File: src/rtl/vector_stream_loader.sv
// Collects a signed element stream into a zeroed vector buffer, then hands it to a
// reduce ALU with a one-cycle start pulse and waits for the ALU to report done.
module vector_stream_loader #(
    parameter int BITS = 8,
    parameter int N    = 64
) (
    input  logic                   clk,
    input  logic                   rst_n,
    input  logic signed [BITS-1:0] in_data,
    input  logic                   in_valid,
    input  logic                   in_last,
    output logic                   in_ready,
    output logic signed [BITS-1:0] out_vec [N-1:0],
    output logic        [BITS-1:0] out_len,
    output logic                   start,
    input  logic                   alu_done,
    output logic                   busy,
    output logic        [15:0]     vec_count,
    output logic        [1:0]      fsm_state
);

    localparam int CW = $clog2(N + 1);
    localparam int IW = (N > 1) ? $clog2(N) : 1;

    typedef enum logic [1:0] {
        S_FILL  = 2'd0,
        S_ISSUE = 2'd1,
        S_GUARD = 2'd2,
        S_WAIT  = 2'd3
    } state_t;

    state_t        state;
    logic [CW-1:0] count;
    logic          accept;
    logic          last_beat;

    // Handshake: an element moves only on a cycle where in_valid && in_ready;
    // otherwise the producer keeps in_data/in_last stable and retries.
    assign accept    = in_valid && in_ready;
    assign last_beat = in_last || (count == CW'(N - 1));
    assign fsm_state = state;

    always_ff @(posedge clk or negedge rst_n) begin
        if (!rst_n) begin
            state     <= S_FILL;
            count     <= '0;
            out_len   <= '0;
            start     <= 1'b0;
            busy      <= 1'b0;
            in_ready  <= 1'b0;
            vec_count <= '0;
            for (int i = 0; i < N; i++) begin
                out_vec[i] <= '0;
            end
        end else begin
            case (state)
                S_FILL: begin
                    // in_ready comes up one edge after reset release, then stays up in FILL
                    in_ready <= 1'b1;
                    if (accept) begin
                        out_vec[count[IW-1:0]] <= in_data;
                        count                  <= count + CW'(1);
                        if (last_beat) begin
                            state    <= S_ISSUE;
                            start    <= 1'b1;
                            busy     <= 1'b1;
                            in_ready <= 1'b0;
                            out_len  <= BITS'(count + CW'(1));
                        end
                    end
                end
                S_ISSUE: begin
                    start <= 1'b0;
                    state <= S_GUARD;
                end
                S_GUARD: begin
                    // a done level left over from the previous operation is ignored here
                    state <= S_WAIT;
                end
                S_WAIT: begin
                    if (alu_done) begin
                        state     <= S_FILL;
                        busy      <= 1'b0;
                        in_ready  <= 1'b1;
                        count     <= '0;
                        vec_count <= vec_count + 16'd1;
                        for (int i = 0; i < N; i++) begin
                            out_vec[i] <= '0;
                        end
                    end
                end
                default: begin
                    state <= S_FILL;
                end
            endcase
        end
    end

endmodule
File: config.mk
export PLATFORM = asap7
export DESIGN_NAME = vector_stream_loader
export DESIGN_NICKNAME = d
export VERILOG_FILES = /design/src/rtl/vector_stream_loader.sv
export SDC_FILE = /design/constraint.sdc
export NUM_CORES = 1
export LEC_CHECK = 0
export ABC_CLOCK_PERIOD_IN_PS = 428
export BUFFER_PORTS_ARGS = -buffer_cell BUFx2_ASAP7_75t_R
export CORE_MARGIN = 1
export CORE_UTILIZATION = 35
export CORNER = TC
export DETAILED_ROUTE_END_ITERATION = 7
export PLACE_DENSITY_LB_ADDON = 0.08
export SYNTH_ARGS = -nofsm -noshare
export SYNTH_HDL_FRONTEND = slang
export SYNTH_SLANG_ARGS = --single-unit
File: constraint.sdc
# times in ps, capacitances in fF
create_clock -name clk -period 428 [get_ports clk]
set_input_delay 21.4 -clock clk [delete_from_list [all_inputs] [get_ports clk]]
set_output_delay 21.4 -clock clk [all_outputs]
set_load 3 [all_outputs]
==> metrics, run 1 <==
fin util=0.437; Final period util=0.974; count of cell types in the netlist=31; Pre-antenna DRT Iters=4; Bufs and invs on worst path=1; multi-input logic area=104 um^2; vias per cell=7.48; post-synthesis compound-gate area fraction=0.247; Die Height=33.4 um; clock transition at the registers of the reported paths=17 ps; placed cells=3306; CP endpoint kind=register; hold path depth=4; slowest CP cell=AND3x1; post-detailed-routing wire length=10700 um; # diodes=0; DRT antenna net count=0; required time worst endpoint=502 ps; row count=116; yosys warns=1; RR Startpoint=fsm_state[1]; GRT overflow=0; kind of cell adding the most delay to the critical path=simple AND/OR/NAND/NOR gates; Seq/Total Area, Yosys=0.602; CP Class=reg2reg; status=completed; Max-Cap Viols=0; Arr. time, crit path=491 ps; syn_area_per_cell=0.175 um^2; Reg2Reg Depth=4; crit-path max FO=20; fin nets=3083; Synth Instances=1970; final cell count without fillers=3384; first-pass GRT wire length=15100 um; Leak Pwr=291 nW; Final Hold Vio Count=0; CTS tree=done; Peak VDD IR=4.19 mV; fmax=2400 MHz; setup ws final=11.3 ps; Die Span X=33.4 um; final worst path period need=417 ps; clk sinks=548; ys flop type=DFFASRHQNx1; post-synthesis simple-gate area fraction=0.0476; synthesized flop and latch total=548; Starting DRT DRC Count=530; area post-placement=415 um^2; FF-to-FF End=out_vec[276]; H-Tree Depth=1; power per standard cell area=9500 nW/um^2; top cells by area in the synthesized netlist=DFFASRHQNx1 (60%), OAI22x1 (22%), INVx1 (7.0%); vias in the first global route=22287; sequential standard cell area=208 um^2; postcts setup bufs=0; Slew Viols, Final=0; Max-slew headroom=0.126; Cell Area, Synth=345 um^2; Setup crit start kind=register; Setup TNS=0 ps; endpoints failing setup=0; Area growth syn-to-layout=24.3%; Die ar.=1120 um^2; largest family of logic cells by synthesized area=compound AO/OA/AOI/OAI gates; # IOs=554; Critical Path Max Stage Delay=102 ps; core box area=983 um^2; cells along the critical path=AND3x1 > NAND2x2 > BUFx6f > OAI22x1; setup slack on the worst flop-to-flop path=11 ps; Initial Utilization=0.351; vias=25328; HP Class=in2reg; Pwr Total=4.08 mW; post-synthesis adder-cell area fraction=0; Synth async-reset ratio=1.00; Residual DRC=0; area leader, netlist=DFFASRHQNx1; GRT Util Overall=0.111; area share of the largest cell type after synthesis=0.602; hold slack=6.24 ps; top-count cell post-synth=INVx1; Filler cells=5050; Port Buffers=553; Setup Slack @ Placement=23.7 ps; total clock buffers created by CTS=31; top cells by count, synth=INVx1 (549), DFFASRHQNx1 (548), OAI22x1 (513); largest net degree at the start of global routing=78; Final Instance Area=429 um^2; Skew-Pair Late Insertion Delay=104 ps; Routed wire per std cell=3.15 um; XOR/XNOR Fraction of Synth Area=0.00743; worst min-delay path startpoint=in_data[1]; Hold EP=out_vec[289]; RSZ-0062 raised after global routing=false; GPL Wtd Cong=0.593; HPWL after DPL=7390 um; Slew @ Worst Pin=280 ps; Clock Path Buffers=3; share of layout cells above drive strength 1=0.253; Worst Skew=11.5 ps; root buf cell=BUFx8
[worst max path at each step]
stage                             from      endpoint  cells past startpoint
after CTS                 fsm_state[1]   out_vec[84]                      4
after floorplan               count[0]    out_vec[0]                      7
after detailed placement  fsm_state[1]  out_vec[228]                      4
after global routing      fsm_state[1]  out_vec[276]                      4
after global placement    fsm_state[1]  out_vec[228]                      4
final                     fsm_state[1]  out_vec[276]                      4
[timing repair]
item	CTS	global route
endpoints found under the hold margin	163	0
setup endpoints to repair	0	1
hold buffers	22	0
[report_power, final]
| part | switching (mW) | internal, mW | total (mW) |
|---|---|---|---|
| combinational | 1.04 | 0.434 | 1.48 |
| sequential | 0.198 | 1.29 | 1.49 |
| clock | 0.556 | 0.556 | 1.11 |
| total | 1.80 | 2.28 | 4.08 |
[tightest hold or removal path, delay by kind of cell]
kind	cells	cell delay [ps]
compound gates	1	17
buf+inv	2	64
simple gates	1	18
[cells by family (layout without fill, tap and decap cells)]
logic type / count (synthesis) / after routing
simple gates: 144 / 144
other cells: 1 / 548
flops: 548 / 548
compound gates: 605 / 605
buf+inv: 656 / 1232
xor+xnor: 16 / 16
[cell type report]
type                            instances  area share
Clock buffer                           39      0.0254
Inverter                              551      0.0563
Sequential cell                       548       0.484
Timing Repair Buffer                  625       0.111
Clock inverter                         17     0.00459
Tap cell                              291      0.0198
Tie cell                              548      0.0559
Multi-Input combinational cell        765       0.243
[registers in the layout, indices dropped and copies added (netlist names)]
register   flops
out_vec      512
vec_count     16
count          7
fsm_state      2
busy           1
in_ready       1
start          1
out_len        8
[cells in the final DEF (no fill, tap or decap), types with 7 or more instances in the layout]
cell type / count
NOR2x1: 7
OAI22x1: 513
INVx1: 549
AND2x2: 12
OR4x1: 7
BUFx6f: 20
DFFASRHQNx1: 548
BUFx16f: 28
AOI21x1: 66
AND4x1: 11
AO21x1: 12
XNOR2x2: 16
NAND2x1: 14
TIEHIx1: 548
AND3x1: 8
BUFx3: 30
BUFx8: 9
BUFx2: 574
NAND2x2: 57
OR3x1: 15
OAI21x1: 8
[layer usage]
| layer | global-route usage | vias up | wire length [um] |
|---|---|---|---|
| M1 | - | 8121 | - |
| M2 | 0.264 | 14918 | 4030 |
| M3 | 0.222 | 1871 | 5190 |
| M4 | 0.0322 | 407 | 1040 |
| M5 | 0.0234 | 5 | 378 |
| M6 | 0.000111 | 6 | 1 |
| M7 | 0.000997 | - | 10 |
(Power assumes the default switching activity.)
==> inputs of run 2 (changes only) <==
--- a/config.mk
+++ b/config.mk
@@ -10,8 +10,9 @@
 export CORE_MARGIN = 1
 export CORE_UTILIZATION = 35
 export CORNER = TC
+export CTS_CLUSTER_SIZE = 12
 export DETAILED_ROUTE_END_ITERATION = 7
-export PLACE_DENSITY_LB_ADDON = 0.08
+export PLACE_DENSITY = 0.69
 export SYNTH_ARGS = -nofsm -noshare
 export SYNTH_HDL_FRONTEND = slang
 export SYNTH_SLANG_ARGS = --single-unit
==> metrics, run 2 (synthesis results as in run 1) <==
Peak VDD IR=3.59 mV (-14%); multi-input logic area=104 um^2 (unchanged); Port Buffers=553 (unchanged); Pre-antenna DRT Iters=4 (unchanged); H-Tree Depth=2 (+1); Final period util=0.900 (-0.0732); Sw Share=0.414 (-0.0264); row count=116 (unchanged); Initial Utilization=0.351 (unchanged); required time worst endpoint=513 ps (+11 ps); core box area=983 um^2 (unchanged); Area growth syn-to-layout=26.1%; Comb pwr share=0.344 (-0.018); Filler cells=4709 (-6.8%); total clock buffers created by CTS=51 (+65%); status=completed; Die ar.=1120 um^2 (unchanged); RSZ-0062 raised after global routing=false; vias per cell=7.41 (-0.94%); most frequent cells in the layout=BUFx2 (572), INVx1 (549), DFFASRHQNx1 (548), TIEHIx1 (548), OAI22x1 (513); hold slack=3.64 ps (-2.60 ps); Reg power frac=0.342 (-0.023); biggest regs=out_vec x512, vec_count x16, out_len x8; Pwr Total=4.37 mW (+7.0%); kind of cell adding the most delay to the critical path=simple AND/OR/NAND/NOR gates; CP endpoint kind=register; DRT antenna net count=0 (unchanged); Residual DRC=0 (unchanged); share of layout cells above drive strength 1=0.256 (+0.00385); Hold Buf Count CTS=20 (-9.1%); # IOs=554 (unchanged); Leak Pwr=304 nW (+4.7%); Max-slew headroom=0.343 (+0.217); GRT overflow=0 (unchanged); largest net degree at the start of global routing=82 (+5.1%); Internal=2.56 mW (+12%); Biggest register=out_vec; post-detailed-routing wire length=10400 um (-2.8%); Routed wire per std cell=3.04 um (-3.3%); Critical Path Max Stage Delay=98 ps (-5 ps); Sw Pwr=1.81 mW (+0.62%); Worst Skew=10.8 ps (-0.692 ps); most common cell after layout, fill and taps aside=BUFx2; GRT Util Overall=0.109 (-0.00183); Die Span X=33.4 um (unchanged); max FFs per register=512 (unchanged); CP Class=reg2reg; clock transition at the registers of the reported paths=13 ps (-4 ps); Die Height=33.4 um (unchanged); endpoints failing setup=0 (unchanged); Starting DRT DRC Count=555 (+4.7%); power per standard cell area=10000 nW/um^2 (+5.5%); Clock Path Buffers=3 (unchanged); HP Class=in2async; CTS tree=done; vias in the first global route=22199 (-0.39%); Slew Viols, Final=0 (unchanged); root buf cell=BUFx8; # diodes=0 (unchanged); vias=25209 (-0.47%); Bufs and invs on worst path=1 (unchanged); sequential standard cell area=208 um^2 (unchanged); Setup crit start kind=register; cells along the critical path=INVx1 > AND4x1 > NAND2x2 > AOI21x1 > OAI22x1; fin nets=3121 (+1.2%); final worst path period need=385 ps (-31.3 ps); fmax=2590 MHz (+8.1%); first-pass GRT wire length=14800 um (-2.1%); Setup TNS=0 ps (unchanged); Arr. time, crit path=470 ps (-21 ps); slowest CP cell=DFFASRHQNx1; Clk pwr share=0.314 (+0.041); clk sinks=548 (unchanged); GPL Wtd Cong=0.580 (-2.3%); crit-path max FO=13 (-35%); HPWL after DPL=7320 um (-0.96%); Slew @ Worst Pin=210 ps (-69.4 ps); Skew-Pair Late Insertion Delay=102 ps (-2 ps); Final Hold Vio Count=0 (unchanged); postcts setup bufs=0 (unchanged); Max-Cap Viols=0 (unchanged)
[run 2: worst paths after layout]
kind	startpoint	to	slack, ps	depth (start not counted)
setup / recovery	count[2]	out_vec[305]	43	5
hold / removal	rst_n	out_vec[203]	4	5
setup reg to reg	count[2]	out_vec[305]	43	5
hold reg to reg	out_vec[125]	out_vec[125]	57	1
max in group asynchronous	rst_n	out_vec[38]	335	5
min in group clk	in_data[6]	out_vec[470]	7	3
[run 2: area by class of cell]
| type | instances | share of cell area |
|---|---|---|
| sequential | 548 | 0.477 |
| tie | 548 | 0.0551 |
| multi-input combinational | 765 | 0.239 |
| timing repair buffer | 643 | 0.116 |
| tap | 291 | 0.0195 |
| clock buffer | 53 | 0.0374 |
| clock inverter | 1 | 0.000167 |
| inverter | 551 | 0.0555 |
[run 2: power by group through the flow]
| stage | registers [mW] | clock network, mW | logic, mW |
|---|---|---|---|
| 2_1_floorplan | 1.47 | 0 | 1.06 |
| 3_3_place_gp | 1.51 | 0 | 1.50 |
| 3_5_place_dp | 1.51 | 0 | 1.50 |
| 4_1_cts | 1.49 | 1.38 | 1.51 |
| 5_1_grt | 1.50 | 1.43 | 1.57 |
| 6_report | 1.49 | 1.37 | 1.50 |
[run 2: worst register-to-register path: cells and delay by family (launching register included)]
family,cells,stage delay (ps)
compound gates,2,87
buf+inv,1,50
flops,1,98
simple gates,2,134
[run 2: routing by layer]
| layer | track usage | vias up | wire length (um) |
|---|---|---|---|
| M1 | - | 8175 | - |
| M2 | 0.251 | 14546 | 3600 |
| M3 | 0.225 | 2049 | 5130 |
| M4 | 0.0300 | 439 | 1200 |
| M5 | 0.0263 | 0 | 422 |
| M6 | 0 | 0 | 0 |
| M7 | 0 | - | 0 |
[run 2: metrics by stage]
step | setup slack, ps | cell area (um^2) | instances | util
finish | 42.6 | 435 | 3400 | 0.443
global placement | 56.7 | 417 | 3325 | 0.425
detailed placement | 54.3 | 417 | 3325 | 0.425
floorplan | 114 | 369 | 2517 | -
CTS | 47.9 | 435 | 3399 | 0.443
global route | 27.2 | 435 | 3400 | 0.443
==> inputs of run 3 (changes only) <==
==> constraint.sdc (replaced) <==
# times in ps, capacitances in fF
create_clock -name clk -period 428 [get_ports clk]
set_input_delay 85.6 -clock clk [delete_from_list [all_inputs] [get_ports clk]]
set_output_delay 85.6 -clock clk [all_outputs]
set_load 3 [all_outputs]
==> metrics, run 3 (synthesis results as in run 1) <==
Final Hold Vio Count=0 (unchanged); postcts setup bufs=0 (unchanged); Worst Setup SP=count[0]; Filler cells=4627 (-1.7%); Die Height=33.4 um (unchanged); multi-input logic area=104 um^2 (unchanged); post-detailed-routing wire length=10100 um (-2.7%); power per standard cell area=10000 nW/um^2 (-0.15%); CTS tree=done; H-Tree Depth=2 (unchanged); required time worst endpoint=496 ps (-17 ps); Worst Skew=9.60 ps (-1.17 ps); vias=24910 (-1.2%); Reg power frac=0.344 (+0.002); Arr. time, crit path=462 ps (-8 ps); clock transition at the registers of the reported paths=12 ps (about the same); Residual DRC=0 (unchanged); Die ar.=1120 um^2 (unchanged); total clock buffers created by CTS=51 (unchanged); biggest regs=out_vec x512, vec_count x16, out_len x8; final worst path period need=394 ps (+8.62 ps); Die Span X=33.4 um (unchanged); Hold Buf Count CTS=1 (-95%); crit-path max FO=13 (unchanged); Peak VDD IR=4.84 mV (+35%); fmax=2540 MHz (-2.2%); Sw Pwr=1.80 mW (-0.70%); fin nets=3104 (-0.54%); vias in the first global route=21658 (-2.4%); GRT overflow=0 (unchanged); Max-Cap Viols=0 (unchanged); Initial Utilization=0.351 (unchanged); share of layout cells above drive strength 1=0.252 (-0.00409); first-pass GRT wire length=14400 um (-2.4%); # IOs=554 (unchanged); Port Buffers=553 (unchanged); row count=116 (unchanged); status=completed; number of instances resized during post-cts repair=0; HP Class=in2async; Internal=2.55 mW (-0.38%); CP endpoint kind=register; Pre-antenna DRT Iters=4 (unchanged); largest net degree at the start of global routing=93 (+13%); Clk pwr share=0.316 (+0.002); # diodes=0 (unchanged); Leak Pwr=302 nW (-0.77%); DRT antenna net count=0 (unchanged); core box area=983 um^2 (unchanged); Setup TNS=0 ps (unchanged); Max-slew headroom=0.217 (-0.126); endpoints failing setup=0 (unchanged); RSZ-0062 raised after global routing=false; Starting DRT DRC Count=583 (+5.0%); Final period util=0.921 (+0.0201); Comb pwr share=0.341 (-0.003); clk sinks=548 (unchanged); vias per cell=7.36 (-0.69%); Pwr Total=4.34 mW (-0.51%); max FFs per register=512 (unchanged); RR Startpoint=count[0]; Clock Path Buffers=3 (unchanged); Skew-Pair Late Insertion Delay=97 ps (-5 ps); CP Class=reg2reg; root buf cell=BUFx8; Sw Share=0.413 (-0.000769); Setup crit start kind=register; Biggest register=out_vec; most frequent cells in the layout=BUFx2 (553), INVx1 (549), DFFASRHQNx1 (548), TIEHIx1 (548), OAI22x1 (513); Slew Viols, Final=0 (unchanged); sequential standard cell area=208 um^2 (unchanged); Routed wire per std cell=2.98 um (-2.2%); HPWL after DPL=7280 um (-0.53%); GPL Wtd Cong=0.584 (+0.81%); Area growth syn-to-layout=25.6%; GRT Util Overall=0.105 (-0.00333); most common cell after layout, fill and taps aside=BUFx2; Slew @ Worst Pin=251 ps (+40.5 ps)
## run 3: worst max-delay path, stage by stage, from the launching register on
cell and delay, ps:
DFFASRHQNx1 104, AND2x2 83, BUFx3 50, NAND2x2 41, AOI21x1 49, OAI22x1 28
## run 3: final cells by class
type                            instances  area share
Tap cell                              291      0.0196
Multi-Input combinational cell        765       0.240
Clock inverter                          1    0.000168
Clock buffer                           53      0.0375
Timing Repair Buffer                  626       0.113
Tie cell                              548      0.0553
Inverter                              551      0.0557
Sequential cell                       548       0.479
## run 3: path summary, 6_finish.rpt
kind                           endpoint  slack (ps)  depth (start not counted)
max                         out_vec[49]          34                          5
min                        out_vec[237]          15                          2
max reg2reg                 out_vec[49]          34                          5
min reg2reg                out_vec[455]          57                          1
max in group asynchronous  fsm_state[1]         224                          3
min in group clk           fsm_state[0]          22                          3
## run 3: power by group through the flow
stage               Combinational, mW  Clock (mW)  Sequential [mW]
finish                           1.48        1.37             1.49
global route                     1.54        1.43             1.50
CTS                              1.49        1.38             1.49
detailed placement               1.49           0             1.51
global placement                 1.48           0             1.51
floorplan                        1.06           0             1.47
## run 3: metal layers
metal	part of all wire	wire length (um)	global-route usage
M3	0.49	4940	0.213
M4	0.12	1170	0.0314
M2	0.35	3500	0.245
M5	0.046	468	0.0287
M7	0	0	0
M6	0	0	0
## run 3: stage by stage
step                      setup WS [ps]   util  cell area, um^2  hold WS [ps]  cells
after detailed placement           31.7  0.425              417          57.0   3328
after CTS                          35.6  0.441              434          10.6   3383
after global routing               22.0  0.441              434          9.09   3383
after global placement             31.3  0.425              417          56.9   3328
after floorplan                     114      -              369          54.8   2517
final                              34.0  0.441              434          14.5   3383
